--- config.mk ---
export PLATFORM = ihp-sg13g2
export DESIGN_NAME = fetch_unit_flat
export DESIGN_NICKNAME = d
export VERILOG_FILES = /design/src/rtl/fetch_pkg.sv /design/src/rtl/fetch_if.sv /design/src/rtl/pc_next_logic.sv /design/src/rtl/fetch_unit.sv /design/src/flat_wrapper.sv
export SDC_FILE = /design/constraint.sdc
export NUM_CORES = 1
export LEC_CHECK = 0
export BUFFER_PORTS_ARGS = -buffer_cell sg13g2_buf_1
export CELL_PAD_IN_SITES_DETAIL_PLACEMENT = 0
export CELL_PAD_IN_SITES_GLOBAL_PLACEMENT = 1
export CORE_UTILIZATION = 40
export CTS_BUF_LIST = sg13g2_buf_16
export DETAILED_ROUTE_END_ITERATION = 10
export PLACE_DENSITY_LB_ADDON = 0.1
export SYNTH_ARGS = -nofsm -noshare
export SYNTH_HDL_FRONTEND = slang
export SYNTH_SLANG_ARGS = --single-unit
--- constraint.sdc ---
create_clock -name clk -period 1.5 [get_ports clk]
set_input_delay 0.15 -clock clk [delete_from_list [all_inputs] [get_ports clk]]
set_output_delay 0.15 -clock clk [all_outputs]
set_load 0.01 [all_outputs]
--- src/rtl/fetch_pkg.sv ---
// ============================================================================
// Module   : fetch_pkg
// Purpose  : Shared widths, constants and output-register state type for the
//            instruction fetch stage.
// Revision : 1.0  initial release
// ============================================================================
`default_nettype none

package fetch_pkg;
    localparam int INSTR_W          = 32;
    localparam int OFFSET_W         = 16;
    localparam int DEFAULT_RESET_PC = 0;
    localparam logic [INSTR_W-1:0] NOP_INSTR = 32'h0000_0000;

    // EMPTY: no instruction held for decode; FULL: out_instr/out_pc valid.
    typedef enum logic [0:0] {
        ST_EMPTY = 1'b0,
        ST_FULL  = 1'b1
    } out_state_t;
endpackage

`default_nettype wire

--- src/rtl/fetch_if.sv ---
// ============================================================================
// Module   : fetch_if
// Purpose  : Fetch-stage bus: instruction memory port, fetch/decode handshake
//            and branch redirect inputs.
// Revision : 1.0  initial release
// ============================================================================
`default_nettype none

interface fetch_if
    import fetch_pkg::*;
#(
    parameter int ADDR_W = 4
);
    logic [ADDR_W-1:0]   instruction_addr;
    logic [INSTR_W-1:0]  instruction;
    logic                out_valid;
    logic                out_ready;
    logic [INSTR_W-1:0]  out_instr;
    logic [ADDR_W-1:0]   out_pc;
    logic                redirect_valid;
    logic [ADDR_W-1:0]   redirect_pc;
    logic [OFFSET_W-1:0] redirect_offset;

    modport master (
        output instruction_addr, out_valid, out_instr, out_pc,
        input  instruction, out_ready, redirect_valid, redirect_pc, redirect_offset
    );

    modport slave (
        input  instruction_addr, out_valid, out_instr, out_pc,
        output instruction, out_ready, redirect_valid, redirect_pc, redirect_offset
    );
endinterface

`default_nettype wire

--- src/rtl/pc_next_logic.sv ---
// ============================================================================
// Module   : pc_next_logic
// Purpose  : Combinational next-PC select: branch target, pc+1 or hold.
// Revision : 1.0  initial release
// ============================================================================
`default_nettype none

module pc_next_logic
    import fetch_pkg::*;
#(
    parameter int ADDR_W = 4
) (
    input  wire logic [ADDR_W-1:0]   pc,
    input  wire logic                adv,
    input  wire logic                redirect_valid,
    input  wire logic [ADDR_W-1:0]   redirect_pc,
    input  wire logic [OFFSET_W-1:0] redirect_offset,
    output logic      [ADDR_W-1:0]   pc_next
);
    logic [ADDR_W-1:0] w_target;

    // Sign-extending cast keeps the sum modulo 2^ADDR_W, so negative offsets wrap.
    assign w_target = redirect_pc + ADDR_W'(1) + ADDR_W'($signed(redirect_offset));

    always_comb begin
        pc_next = pc;
        if (redirect_valid) begin
            pc_next = w_target;
        end else if (adv) begin
            pc_next = pc + ADDR_W'(1);
        end
    end
endmodule

`default_nettype wire

--- src/rtl/fetch_unit.sv ---
// ============================================================================
// Module   : fetch_unit
// Purpose  : Instruction fetch stage: PC register, registered fetch/decode
//            output with valid/ready, branch redirect with one-bubble flush.
//            Optional perf counters enabled by macro FETCH_PERF_CNT_EN.
// Revision : 1.0  initial release
// ============================================================================
`default_nettype none

module fetch_unit
    import fetch_pkg::*;
#(
    parameter int ADDR_W   = 4,
    parameter int RESET_PC = DEFAULT_RESET_PC
) (
    input  wire logic   clk,
    input  wire logic   rst,
`ifdef FETCH_PERF_CNT_EN
    output logic [31:0] fetch_count,
    output logic [31:0] stall_count,
`endif
    fetch_if.master     bus
);
    localparam logic [ADDR_W-1:0] c_reset_pc = ADDR_W'(RESET_PC);

    out_state_t          r_state;
    logic [ADDR_W-1:0]   r_pc;
    logic [INSTR_W-1:0]  r_out_instr;
    logic [ADDR_W-1:0]   r_out_pc;
    logic                w_out_valid;
    logic                w_adv;
    logic [ADDR_W-1:0]   w_pc_next;

    assign w_out_valid = (r_state == ST_FULL);
    assign w_adv       = !w_out_valid || bus.out_ready;

    pc_next_logic #(
        .ADDR_W (ADDR_W)
    ) u_pc_next_logic (
        .pc              (r_pc),
        .adv             (w_adv),
        .redirect_valid  (bus.redirect_valid),
        .redirect_pc     (bus.redirect_pc),
        .redirect_offset (bus.redirect_offset),
        .pc_next         (w_pc_next)
    );

    // Redirect flushes the output register even when the decoder is accepting.
    always_ff @(posedge clk or negedge rst) begin
        if (!rst) begin
            r_state     <= ST_EMPTY;
            r_pc        <= c_reset_pc;
            r_out_instr <= NOP_INSTR;
            r_out_pc    <= '0;
        end else begin
            r_pc <= w_pc_next;
            case (r_state)
                ST_EMPTY: begin
                    if (!bus.redirect_valid) begin
                        r_state     <= ST_FULL;
                        r_out_instr <= bus.instruction;
                        r_out_pc    <= r_pc;
                    end
                end
                ST_FULL: begin
                    if (bus.redirect_valid) begin
                        r_state <= ST_EMPTY;
                    end else if (bus.out_ready) begin
                        r_out_instr <= bus.instruction;
                        r_out_pc    <= r_pc;
                    end
                end
                default: r_state <= ST_EMPTY;
            endcase
        end
    end

`ifdef FETCH_PERF_CNT_EN
    logic [31:0] r_fetch_count;
    logic [31:0] r_stall_count;

    always_ff @(posedge clk or negedge rst) begin
        if (!rst) begin
            r_fetch_count <= '0;
            r_stall_count <= '0;
        end else begin
            if (w_out_valid && bus.out_ready) begin
                r_fetch_count <= r_fetch_count + 32'd1;
            end
            if (w_out_valid && !bus.out_ready && !bus.redirect_valid) begin
                r_stall_count <= r_stall_count + 32'd1;
            end
        end
    end

    assign fetch_count = r_fetch_count;
    assign stall_count = r_stall_count;
`endif

    assign bus.instruction_addr = r_pc;
    assign bus.out_valid        = w_out_valid;
    assign bus.out_instr        = r_out_instr;
    assign bus.out_pc           = r_out_pc;
endmodule

`default_nettype wire

--- src/flat_wrapper.sv ---
// flat-port wrapper written by rule: the top's interface ports become plain ports
module fetch_unit_flat import fetch_pkg::*;
#(
    parameter int ADDR_W   = 4,
    parameter int RESET_PC = DEFAULT_RESET_PC
)
  (clk, rst, bus_instruction_addr, bus_out_valid, bus_out_instr, bus_out_pc, bus_instruction, bus_out_ready, bus_redirect_valid, bus_redirect_pc, bus_redirect_offset);
  fetch_if #(.ADDR_W(ADDR_W)) bus_i ();
  input  wire logic clk;
  input  wire logic rst;
  output wire logic [$bits(bus_i.instruction_addr)-1:0] bus_instruction_addr;
  output wire logic [$bits(bus_i.out_valid)-1:0] bus_out_valid;
  output wire logic [$bits(bus_i.out_instr)-1:0] bus_out_instr;
  output wire logic [$bits(bus_i.out_pc)-1:0] bus_out_pc;
  input wire logic [$bits(bus_i.instruction)-1:0] bus_instruction;
  input wire logic [$bits(bus_i.out_ready)-1:0] bus_out_ready;
  input wire logic [$bits(bus_i.redirect_valid)-1:0] bus_redirect_valid;
  input wire logic [$bits(bus_i.redirect_pc)-1:0] bus_redirect_pc;
  input wire logic [$bits(bus_i.redirect_offset)-1:0] bus_redirect_offset;
  assign bus_instruction_addr = bus_i.instruction_addr;
  assign bus_out_valid = bus_i.out_valid;
  assign bus_out_instr = bus_i.out_instr;
  assign bus_out_pc = bus_i.out_pc;
  assign bus_i.instruction = bus_instruction;
  assign bus_i.out_ready = bus_out_ready;
  assign bus_i.redirect_valid = bus_redirect_valid;
  assign bus_i.redirect_pc = bus_redirect_pc;
  assign bus_i.redirect_offset = bus_redirect_offset;
  fetch_unit #(.ADDR_W(ADDR_W), .RESET_PC(RESET_PC)) u_core (.clk(clk), .rst(rst), .bus(bus_i));
endmodule
### Word level (Yosys, flattened, before mapping)

Index checks and enable logic that the tools add are counted.

| storage, ports and cells | value |
|---|---|
| output and inout bits | 41 |
| logic and storage cells | 26 |
| ROM bits | 0 |
| latch bits | 0 |
| RAM bits | 0 |
| memories kept | 0 |
| input bits | 56 |
| bits in registers | 41 |

| cells by class | value |
|---|---|
| div/mod/pow operators | 0 |
| reductions and logical operators | 4 |
| bitwise operators | 1 |
| equal/unequal tests | 3 |
| add/subtract/negate cells | 3 |
| mux-type cells | 11 |
| shift-type cells | 0 |
| multipliers | 0 |
| order comparisons | 0 |

Operators by type and width:

| operator | count |
|---|---|
| $mux 32 | 3 |
| $pmux 32 s2 | 1 |
| $mux 4 | 5 |
| $add 4x1->4 const B | 2 |
| $pmux 4 s2 | 1 |
| $ne 2x2->1 const B | 3 |
| $add 4x4->4 | 1 |
| $reduce_and 3->1 | 1 |
| $reduce_bool 2->1 | 1 |
| $logic_not 1->1 | 1 |
| $logic_or 1x1->1 | 1 |
| $mux 1 | 1 |
| $not 1->1 | 1 |

### Longest topological paths before layout

Gate-level depths: netlist (run 1).

| depth | value |
|---|---|
| depth after elaboration | 4 |
| gate-level depth with buffers | 5 |
| gate-level depth less buffers | 5 |

### Hierarchy

From an unflattened synthesis (run 1), not the netlist that was laid out.

| second synthesis, totals | value |
|---|---|
| cells, all modules | 122 |
| area total of the unflattened synthesis | 3295.0 sq um |

Modules (own cells, without submodules):

| module | instances | area an instance (sq um) | cells each | sequential area each (sq um) |
|---|---|---|---|---|
| fetch_unit | 1 | 2884.9 | 84 | 2008.5 |
| pc_next_logic | 1 | 410.1 | 38 | 0.0 |

### Worst setup path after synthesis (run 1)

OpenSTA, ideal clock, no wires.

| timing | value |
|---|---|
| path kind | register -> register |
| start point | register u_core.r_state, in the netlist u_core.bus.out_valid |
| end point | register u_core.r_out_pc[0], in the netlist u_core.bus.out_pc[0] |
| library setup time | 0.119 ns |
| path buffers | 2 |
| slack | 0.702 ns |
| arrival | 0.679 ns |
| data required time | 1.381 ns |
| clock period less this slack | 0.798 ns |
| stages on the path, launching flop included | 6 |
| path through | dfrbpq_1 > nand2b_2 > and2_1 > buf_8 > buf_16 > mux2_1 |

| between the ends | value |
|---|---|
| longest elaborated chain between the ends | 3 |
| elaborated cells between the ends (all ways) | 6 |
| classes of those cells | eq/ne: 3; mux: 1; bitwise: 1; reduce/logical: 1 |

Ends and longest elaborated chain:

| what | line | source |
|---|---|---|
| start, declared | fetch_unit.sv:26 | `out_state_t r_state;` |
| start signal, assigned | fetch_unit.sv:51 | `r_state <= ST_EMPTY;` |
| start signal, assigned | fetch_unit.sv:60 | `r_state <= ST_FULL;` |
| start signal, assigned | fetch_unit.sv:67 | `r_state <= ST_EMPTY;` |
| $not 1->1 | n/a |  |
| $ne 2x2->1 (no line) | n/a |  |
| $reduce_and 3->1 (no line) | n/a |  |
| end signal, assigned | fetch_unit.sv:62 | `r_out_pc <= r_pc;` |
| end signal, assigned | fetch_unit.sv:70 | `r_out_pc <= r_pc;` |
| end, declared | fetch_unit.sv:29 | `logic [ADDR_W-1:0] r_out_pc;` |

Several ways; a longest one is shown, not always the timed one.
A chain may end at the register's enable or synchronous reset.

### Worst setup path after layout (run 1)

| timing | value |
|---|---|
| start point | register u_core.r_state, in the netlist u_core.bus.out_valid |
| end point | register u_core.r_out_instr[25], in the netlist u_core.bus.out_instr[25] |

| between the ends | value |
|---|---|
| longest elaborated chain between the ends | 3 |
| elaborated cells between the ends (all ways) | 6 |
| classes of those cells | eq/ne: 3; mux: 1; bitwise: 1; reduce/logical: 1 |

Ends and longest elaborated chain:

| what | line | source |
|---|---|---|
| $not 1->1 | n/a |  |
| $ne 2x2->1 (no line) | n/a |  |
| $reduce_and 3->1 (no line) | n/a |  |
| end signal, assigned | fetch_unit.sv:61 | `r_out_instr <= bus.instruction;` |
| end signal, assigned | fetch_unit.sv:69 | `r_out_instr <= bus.instruction;` |
| end, declared | fetch_unit.sv:28 | `logic [INSTR_W-1:0] r_out_instr;` |

Several ways; a longest one is shown, not always the timed one.

==> flow_summary.yaml, run 1 <==
floorplan:
  ios: 97
  core_mm2: 0.00772
  fp.dieArea_mm2: 0.0154
  initial_core_util: 0.412
  die_x_um: 124
  taps: 0
  die_height_um: 124
  num_rows: 23
clock_tree:
  clock-root-buffer: "buf_16"
  tritoncts: "built"
  hold_buffers: 0
  clock_latency_ns: 0.16
  cts_setup_buffers: 0
  cts_max_level: 3
  cts_max_path_buffers: 2
  cts_resized: 0
  path_clk_slew_ns: 0.02
  cts-buffers-inserted: 9
  clock_sinks: 41
global_route:
  grt_pass1_vias: 1322
  grt_pass1_wl_mm: 9.29
  grt_usage: 0.0564
  grt_overflow: 0
  antenna_found_initial: 0
  grt_max_degree: 9
sta:
  post-route-min-period_ns: 1.01
  setup_tns_ns: 0
  rsz0062_at_grt: "no"
  worst_pin_slew_ns: 0.224
  drv_slew: 0
  hold_viol_final: 0
  setup_ws_ns: 0.485
  final.setup_skew_ns: 0.00158
  maxSlewHeadroom: 0.911
  drv_fanout: 0
  max_freq_ghz: 0.986
  setup_viol: 0
  period_share: 0.676
setup_path:
  critical_path.max_fanout: 8
  endpoint_kind: "register"
  max_stage_delay_ns: 0.25
  cp.arrival_ns: 1.05
  path_cells: "nand2b_2 -> and2_1 -> buf_1 -> mux2_1"
  crit_required_ns: 1.54
  critical_path.startpoint_type: "register"
  worst_path_max_delay_cell: "buf_1"
  criticalPathCategory: "reg2reg"
yosys:
  synth_seq_cells: 41
  yosys.area.top_type: "dfrbpq_1"
  ys_top_cells_by_area: "dfrbpq_1 (63%), mux2_1 (17%), buf_16 (4.3%), mux2_2 (3.8%), xnor2_1 (2.3%)"
  synth_area_mm2: 0.00318
  synth_cells: 114
  syn_avg_cell_area_um2: 27.9
  yosys_warnings: 1
  synth_top_cell_area_share: 0.631
  synth_cell_types: 18
  netlist_top_cells_count: "dfrbpq_1 (41), mux2_1 (30), nand2_1 (7)"
  synth_ff_type: "dfrbpq_1"
  yosysMostFrequentCell: "dfrbpq_1"
  syn_nets: 170
  seq_area_frac_synth: 0.631
run:
  drv_cap: 0
final_layout:
  areaGrowthSynthToFinish_pct: 31.7
  layout-drive-gt1-share: 0.0893
  regArea_mm2: 0.00201
  nets: 275
  diodes: 0
  multi_input_area_mm2: 0.00101
  fillers: 433
placed_design:
  post-dp-hpwl_mm: 4.99
  gp_congestion: 0.550
  pre_cts_ws_ns: 0.324
  io_buffer_count: 84
detailed_routing:
  routedWlPerCell_um: 26.9
  wl_mm: 6.02
  drc: 0
  vias_per_cell: 5.21
  drtPass1Iterations: 3
  num_vias: 1166
  drt_iter0_drc: 58
  ant_nets: 0
run_status:
  status: "finished clean"
power:
  peakVddDrop_mv: 6.41
  leakagePower_nw: 248
  pwr_density_cell_mw_per_mm2: 787
min_path:
  hp-class: "in2reg"
[worst paths after layout]
path / start / end / slack, ns / cells past startpoint
max: u_core.bus.out_valid / u_core.bus.out_instr[25] / 0.49 / 4
min: bus_instruction[16] / u_core.bus.out_instr[16] / 0.18 / 2
max reg2reg: u_core.bus.out_valid / u_core.bus.out_instr[25] / 0.49 / 4
min reg2reg: u_core.bus.out_instr[16] / u_core.bus.out_instr[16] / 0.31 / 1
max in group asynchronous: rst / u_core.bus.out_pc[2] / 0.77 / 3
min in group asynchronous: rst / u_core.bus.out_instr[4] / 0.28 / 1
[layout make-up]
type / instances / area share
Clock buffer: 9 / 0.0974
Clock inverter: 7 / 0.00909
Inverter: 1 / 0.00130
Multi-Input combinational cell: 68 / 0.240
Sequential cell: 41 / 0.479
Timing Repair Buffer: 98 / 0.172
[routing by layer]
| layer | wire length (um) | track usage | vias to the layer above |
|---|---|---|---|
| Metal5 | 0 | 0 | - |
| Metal1 | - | - | 646 |
| Metal3 | 2940 | 0.0968 | 2 |
| Metal2 | 3080 | 0.133 | 518 |
| Metal4 | 2 | 0 | 0 |
[through the flow]
stage | utilization | area [um2] | total power, mW | std cells | hold slack [ns]
6_report | 0.543 | 4190 | 3.30 | 224 | 0.180
2_1_floorplan | - | 3180 | 1.93 | 114 | 0.226
4_1_cts | 0.543 | 4190 | 3.33 | 224 | 0.170
3_3_place_gp | 0.485 | 3740 | 2.07 | 208 | 0.307
5_1_grt | 0.543 | 4190 | 3.42 | 224 | 0.171
3_5_place_dp | 0.485 | 3740 | 2.08 | 208 | 0.308
[worst max-delay path, delay by kind of cell (launching register included)]
family	cells	cell delay [ns]
and+or+nand+nor	2	0.25
buffers and inverters	1	0.25
muxes	1	0.22
DFF	1	0.18
[flip-flops by register name, indices dropped and copies added (netlist names)]
signal and count:
u_core.bus.instruction_addr 4, u_core.bus.out_instr 32, u_core.bus.out_pc 4, u_core.bus.out_valid 1
[cell usage in the layout, fill, tap and decap left out, drive strengths merged]
cell and count:
a21oi 1, xor2 5, nor2 3, nand4 1, nand2 7, mux2 36, nand3 1, dfrbpq 41
o21ai 5, nand2b 1, xnor2 5, buf 107, inv 8, a221oi 1, and2 2
[power breakdown]
group	internal [mW]	switching (mW)
clock	0.884	0.350
sequential	1.66	0.0573
combinational	0.185	0.159
total	2.73	0.566
[cell families (layout without fill, tap and decap cells)]
group / Yosys count / count (layout) / share of synthesized area
AO/OA/AOI/OAI: 7 / 7 / 0.0217
XOR/XNOR: 10 / 10 / 0.0456
buffers and inverters: 5 / 115 / 0.0519
flip-flops: 41 / 41 / 0.631
multiplexers: 36 / 36 / 0.209
AND/OR/NAND/NOR: 15 / 15 / 0.0405
Note: power is estimated with default switching activity, not from simulation.
==> run 2, diff against run 1 <==
--- a/config.mk
+++ b/config.mk
@@ -5,10 +5,11 @@
 export SDC_FILE = /design/constraint.sdc
 export NUM_CORES = 1
 export LEC_CHECK = 0
+export ABC_AREA = 1
 export BUFFER_PORTS_ARGS = -buffer_cell sg13g2_buf_1
 export CELL_PAD_IN_SITES_DETAIL_PLACEMENT = 0
 export CELL_PAD_IN_SITES_GLOBAL_PLACEMENT = 1
-export CORE_UTILIZATION = 40
+export CORE_UTILIZATION = 37
 export CTS_BUF_LIST = sg13g2_buf_16
 export DETAILED_ROUTE_END_ITERATION = 10
 export PLACE_DENSITY_LB_ADDON = 0.1
==> constraint.sdc (replaced) <==
create_clock -name clk -period 0.95 [get_ports clk]
set_input_delay 0.095 -clock clk [delete_from_list [all_inputs] [get_ports clk]]
set_output_delay 0.095 -clock clk [all_outputs]
set_load 0.01 [all_outputs]
==> flow_summary.yaml, run 2 <==
power:
  switchingPower_mw: 0.897
  peakVddDrop_mv: 5.56
  comb_power_share: 0.105
  swShare: 0.174
  p_int_mw: 4.27
  p_clk_frac: 0.378
  pwr_density_cell_mw_per_mm2: 1190
  power_frac_seq: 0.517
  leakagePower_nw: 280
  p_total_mw: 5.16
global_route:
  metal4_usage: 0
  grt_max_degree: 9
  use_metal3: 0.0909
  grt_pass1_wl_mm: 9.58
  antenna_found_initial: 0
  grt_overflow: 0
  grt_usage: 0.0561
  busiest_layer: "Metal2"
  grt_pass1_vias: 1473
  grtUsagemetal2: 0.139
detailed_routing:
  drc: 0
  wl_mm: 6.24
  drt_iter0_drc: 43
  metal2_length_mm: 3.31
  ant_nets: 0
  routedWlPerCell_um: 25.6
  drtPass1Iterations: 3
  dr_wl_metal4_um: 0
  routed-wl-metal3_mm: 2.93
  num_vias: 1267
  vias_per_cell: 5.19
floorplan:
  initial_core_util: 0.378
  num_rows: 24
  fp.dieArea_mm2: 0.0162
  core_mm2: 0.00832
  ios: 97
  die_height_um: 127
  die_x_um: 127
  taps: 0
yosys:
  yosysMostFrequentCell: "dfrbpq_1"
  ys_top_cells_by_area: "dfrbpq_1 (64%), mux2_1 (18%), nand2_1 (3.9%), buf_8 (3.0%), o21ai_1 (1.7%)"
  syn_avg_cell_area_um2: 24.0
  synth_top_cell_area_share: 0.638
  synth_area_mm2: 0.00315
  synth_cell_types: 18
  seq_area_frac_synth: 0.638
  synth_cells: 131
  synth_ff_type: "dfrbpq_1"
  yosys.area.top_type: "dfrbpq_1"
  yosys_warnings: 1
  syn_nets: 187
  synth_seq_cells: 41
  netlist_top_cells_count: "dfrbpq_1 (41), mux2_1 (32), nand2_1 (17)"
clock_tree:
  cts_max_path_buffers: 2
  tritoncts: "built"
  clock_latency_ns: 0.16
  path_clk_slew_ns: 0.02
  clock_sinks: 41
  cts_resized: 0
  cts_max_level: 3
  clock-root-buffer: "buf_16"
  cts-buffers-inserted: 9
min_path:
  hp-class: "in2reg"
  min_from: "bus_redirect_valid"
  min_path_cells: 2
  hold-path-endpoint: "u_core.bus.out_valid"
placed_design:
  gp_congestion: 0.541
  post-dp-hpwl_mm: 5.18
  io_buffer_count: 84
sta:
  period_share: 0.867
  hold_viol_final: 0
  post-route-min-period_ns: 0.824
  setup_viol: 0
  setup_tns_ns: 0
  drv_slew: 0
  max_freq_ghz: 1.21
  final.setup_skew_ns: 0.00268
  drv_fanout: 0
  maxSlewHeadroom: 0.940
  rsz0062_at_grt: "no"
  worst_pin_slew_ns: 0.151
setup_path:
  r2r_cells: 5
  cp.arrival_ns: 0.86
  r2r_start: "u_core.bus.out_valid"
  criticalPathCategory: "reg2reg"
  r2r_slack_ns: 0.13
  critical_path.startpoint_type: "register"
  endpoint_kind: "register"
  critical_path.max_fanout: 8
  crit_required_ns: 0.99
  r2r-end: "u_core.bus.out_instr[5]"
run:
  drv_cap: 0
run_status:
  status: "finished clean"
final_layout:
  layout-drive-gt1-share: 0.0943
  regArea_mm2: 0.00201
  diodes: 0
  final_cell_mix: "buf_1 (91), dfrbpq_1 (41), mux2_1 (32)"
  multi_input_area_um2: 998
  fillers: 467
  areaGrowthSynthToFinish_pct: 38.1
  utilization: 0.522
  nets: 295
  final_common_cell: "buf_1"
  largest_reg_flops: 32
[run 2: layout make-up]
class | instances | share of cell area
Timing Repair Buffer | 101 | 0.195
Clock inverter | 7 | 0.00877
Sequential cell | 41 | 0.462
Multi-Input combinational cell | 78 | 0.230
Clock buffer | 9 | 0.0940
Inverter | 8 | 0.0104
[run 2: worst max path at each step]
stage	cells after the start	slack (ns)	from	endpoint
6_report	5	0.13	u_core.bus.out_valid	u_core.bus.out_instr[5]
5_1_grt	8	0.06	u_core.bus.instruction_addr[0]	u_core.bus.instruction_addr[3]
4_1_cts	5	0.05	u_core.bus.out_valid	u_core.bus.out_instr[5]
3_5_place_dp	6	0.04	bus_out_ready	u_core.bus.out_instr[5]
3_3_place_gp	6	0.06	bus_out_ready	u_core.bus.out_instr[3]
2_1_floorplan	4	0.19	u_core.bus.out_valid	u_core.bus.out_instr[0]
[run 2: cell families after synthesis]
group,Yosys count,synth area share
and+or+nand+nor,32,0.0836
muxes,32,0.185
DFF,41,0.638
xor gates and xnor gates,4,0.0185
AOI/OAI and AO/OA,10,0.0306
buffers and inverters,12,0.0444
[run 2: critical path: stages (launching register included)]
cell	delay (ns)
dfrbpq_1	0.18
nand2b_2	0.06
nand2_2	0.07
buf_8	0.10
buf_4	0.12
mux2_1	0.17
[run 2: metrics by stage]
step	instance area [um2]	std cells	setup WS (ns)	hold WS, ns
after floorplan	3150	131	0.185	0.159
after detailed placement	3890	227	0.0412	0.257
after global routing	4340	244	0.0598	0.103
final	4340	244	0.126	0.0922
after global placement	3890	227	0.0608	0.260
after CTS	4340	243	0.0506	0.0875
[run 2: power groups by stage]
stage / clock (mW) / sequential [mW] / combinational (mW)
finish: 1.95 / 2.67 / 0.542
global placement: 0 / 2.68 / 0.548
global route: 2.05 / 2.69 / 0.609
floorplan: 0 / 2.72 / 0.237
detailed placement: 0 / 2.69 / 0.555
CTS: 1.99 / 2.67 / 0.560
[run 2: repair_timing]
item                                    4_1_cts  5_1_grt
setup buffers                                 0        1
hold buffers                                  0        0
endpoints found under the setup margin        0        1
[run 2: metal layers]
layer | share of wire | vias up
Metal5 | 0 | -
Metal4 | 0 | 0
Metal3 | 0.47 | 0
Metal2 | 0.53 | 565
Metal1 | - | 702
==> run 3, diff against run 2 <==
--- a/config.mk
+++ b/config.mk
@@ -13,6 +13,7 @@
 export CTS_BUF_LIST = sg13g2_buf_16
 export DETAILED_ROUTE_END_ITERATION = 10
 export PLACE_DENSITY_LB_ADDON = 0.1
+export RECOVER_POWER = 100
 export SYNTH_ARGS = -nofsm -noshare
 export SYNTH_HDL_FRONTEND = slang
 export SYNTH_SLANG_ARGS = --single-unit
==> flow_summary.yaml, run 3 (same netlist as run 2, synthesis figures left out) <==
clock_tree:
  clock_sinks: 41
  cts_resized: 0
  path_clk_slew_ns: 0.02
  tritoncts: "built"
  cts_max_level: 3
  clock_latency_ns: 0.16
  cts_max_path_buffers: 2
  cts-buffers-inserted: 9
  hold_buffers: 0
  clock-root-buffer: "buf_16"
sta:
  period_share: 0.911
  drv_slew: 0
  post-route-min-period_ns: 0.865
  hold_viol_final: 0
  setup_viol: 0
  max_freq_ghz: 1.16
  worst_pin_slew_ns: 0.223
  drv_fanout: 0
  maxSlewHeadroom: 0.911
  rsz0062_at_grt: "no"
  final.setup_skew_ns: 0.00218
  setup_tns_ns: 0
run:
  drv_cap: 0
setup_path:
  path_delay_family: "buffers and inverters"
  r2r_slack_ns: 0.08
  endpoint_kind: "register"
  path_cells: "nand2b_2 -> nand2_2 -> buf_8 -> buf_2 -> mux2_1"
  worst_path_max_delay_cell: "mux2_1"
  crit_start: "u_core.bus.out_valid"
  setup.worst_path.end: "u_core.bus.out_instr[2]"
  critical_path.startpoint_type: "register"
  r2r_cells: 5
  path_buf_inv: 2
  cp.arrival_ns: 0.90
  path_depth: 5
  max_stage_delay_ns: 0.19
  criticalPathCategory: "reg2reg"
  crit_required_ns: 0.99
  r2r-end: "u_core.bus.out_instr[2]"
  critical_path.max_fanout: 8
  r2r_start: "u_core.bus.out_valid"
placed_design:
  gp_congestion: 0.541
  post-dp-hpwl_mm: 5.18
  io_buffer_count: 84
global_route:
  grt_overflow: 0
  grt_usage: 0.0561
  antenna_found_initial: 0
  grt_max_degree: 9
  grt_pass1_vias: 1473
  grt_pass1_wl_mm: 9.58
floorplan:
  initial_core_util: 0.378
  die_x_um: 127
  die_height_um: 127
  fp.dieArea_mm2: 0.0162
  taps: 0
  num_rows: 24
  core_mm2: 0.00832
  ios: 97
final_layout:
  final_common_cell: "buf_1"
  nets: 295
  largest_reg_flops: 32
  diodes: 0
  final_cell_mix: "buf_1 (97), dfrbpq_1 (41), mux2_1 (32)"
  fillers: 475
  areaGrowthSynthToFinish_pct: 35.8
  utilization: 0.514
  layout-drive-gt1-share: 0.0656
detailed_routing:
  drc: 0
  drtPass1Iterations: 2
  metal2_length_mm: 3.31
  routedWlPerCell_um: 25.6
  drt_iter0_drc: 42
  wl_mm: 6.24
  dr_wl_metal4_um: 0
  routed-wl-metal3_mm: 2.93
  vias_per_cell: 5.15
  ant_nets: 0
  num_vias: 1257
  dr.max_layer_used: "Metal3"
run_status:
  status: "finished clean"
power:
  pwr_density_cell_mw_per_mm2: 1200
  peakVddDrop_mv: 5.56
  leakagePower_nw: 282
min_path:
  hp-class: "in2reg"
==> run 3: cell types whose count changed in the layout (fill, tap and decap cells not counted) <==
cell   delta
buf_1     +6
inv_2     -1
buf_8     -3
buf_4     -3
inv_1     +1
==> run 3: through the flow <==
step	std cells	hold slack (ns)	setup slack [ns]	power, mW	instance area [um2]
floorplan	131	0.159	0.185	2.96	3150
global placement	227	0.260	0.0608	3.22	3890
detailed placement	227	0.257	0.0412	3.24	3890
CTS	243	0.0875	0.0506	5.22	4340
global route	244	0.118	0.0318	5.33	4270
finish	244	0.112	0.0849	5.15	4270
==> run 3: power by group <==
part | switching [mW] | internal, mW | total (mW)
Sequential | 0.0757 | 2.59 | 2.67
Clock | 0.557 | 1.40 | 1.95
Combinational | 0.260 | 0.265 | 0.525
==> run 3: cell type report <==
cell class	instances	area [um2]	area share
clock inverters	7	38.1	0.00892
repair buffers	101	775	0.181
inverters	8	43.5	0.0102
multi-input cells	78	998	0.234
flip-flops and latches	41	2010	0.470
clock buffers	9	408	0.0956
==> run 3: routing by layer <==
layer / track usage / vias to the layer above
Metal2: 0.139 / 558
Metal3: 0.0909 / 0
Metal5: 0 / -
Metal4: 0 / 0
Metal1: - / 699
==> run 3: worst reg2reg max path: stages (launching register included) <==
cell      delay, ns
dfrbpq_1       0.18
nand2b_2       0.06
nand2_2        0.07
buf_8          0.10
buf_2          0.14
mux2_1         0.19
==> run 3: how the worst min path moves through the flow <==
stage                              from                  endpoint  slack [ns]  cells after the start
detailed placement   bus_redirect_valid      u_core.bus.out_valid        0.26                      2
CTS                  bus_redirect_valid      u_core.bus.out_valid        0.09                      2
floorplan            bus_redirect_valid      u_core.bus.out_valid        0.16                      1
finish               bus_redirect_valid      u_core.bus.out_valid        0.11                      2
global route        bus_instruction[10]  u_core.bus.out_instr[10]        0.12                      2
global placement     bus_redirect_valid      u_core.bus.out_valid        0.26                      2
==> run 3: what timing repair did <==
item	in CTS	in global routing
hold endpoints to repair	0	0
setup buffers	0	1
endpoints found under the setup margin	0	1
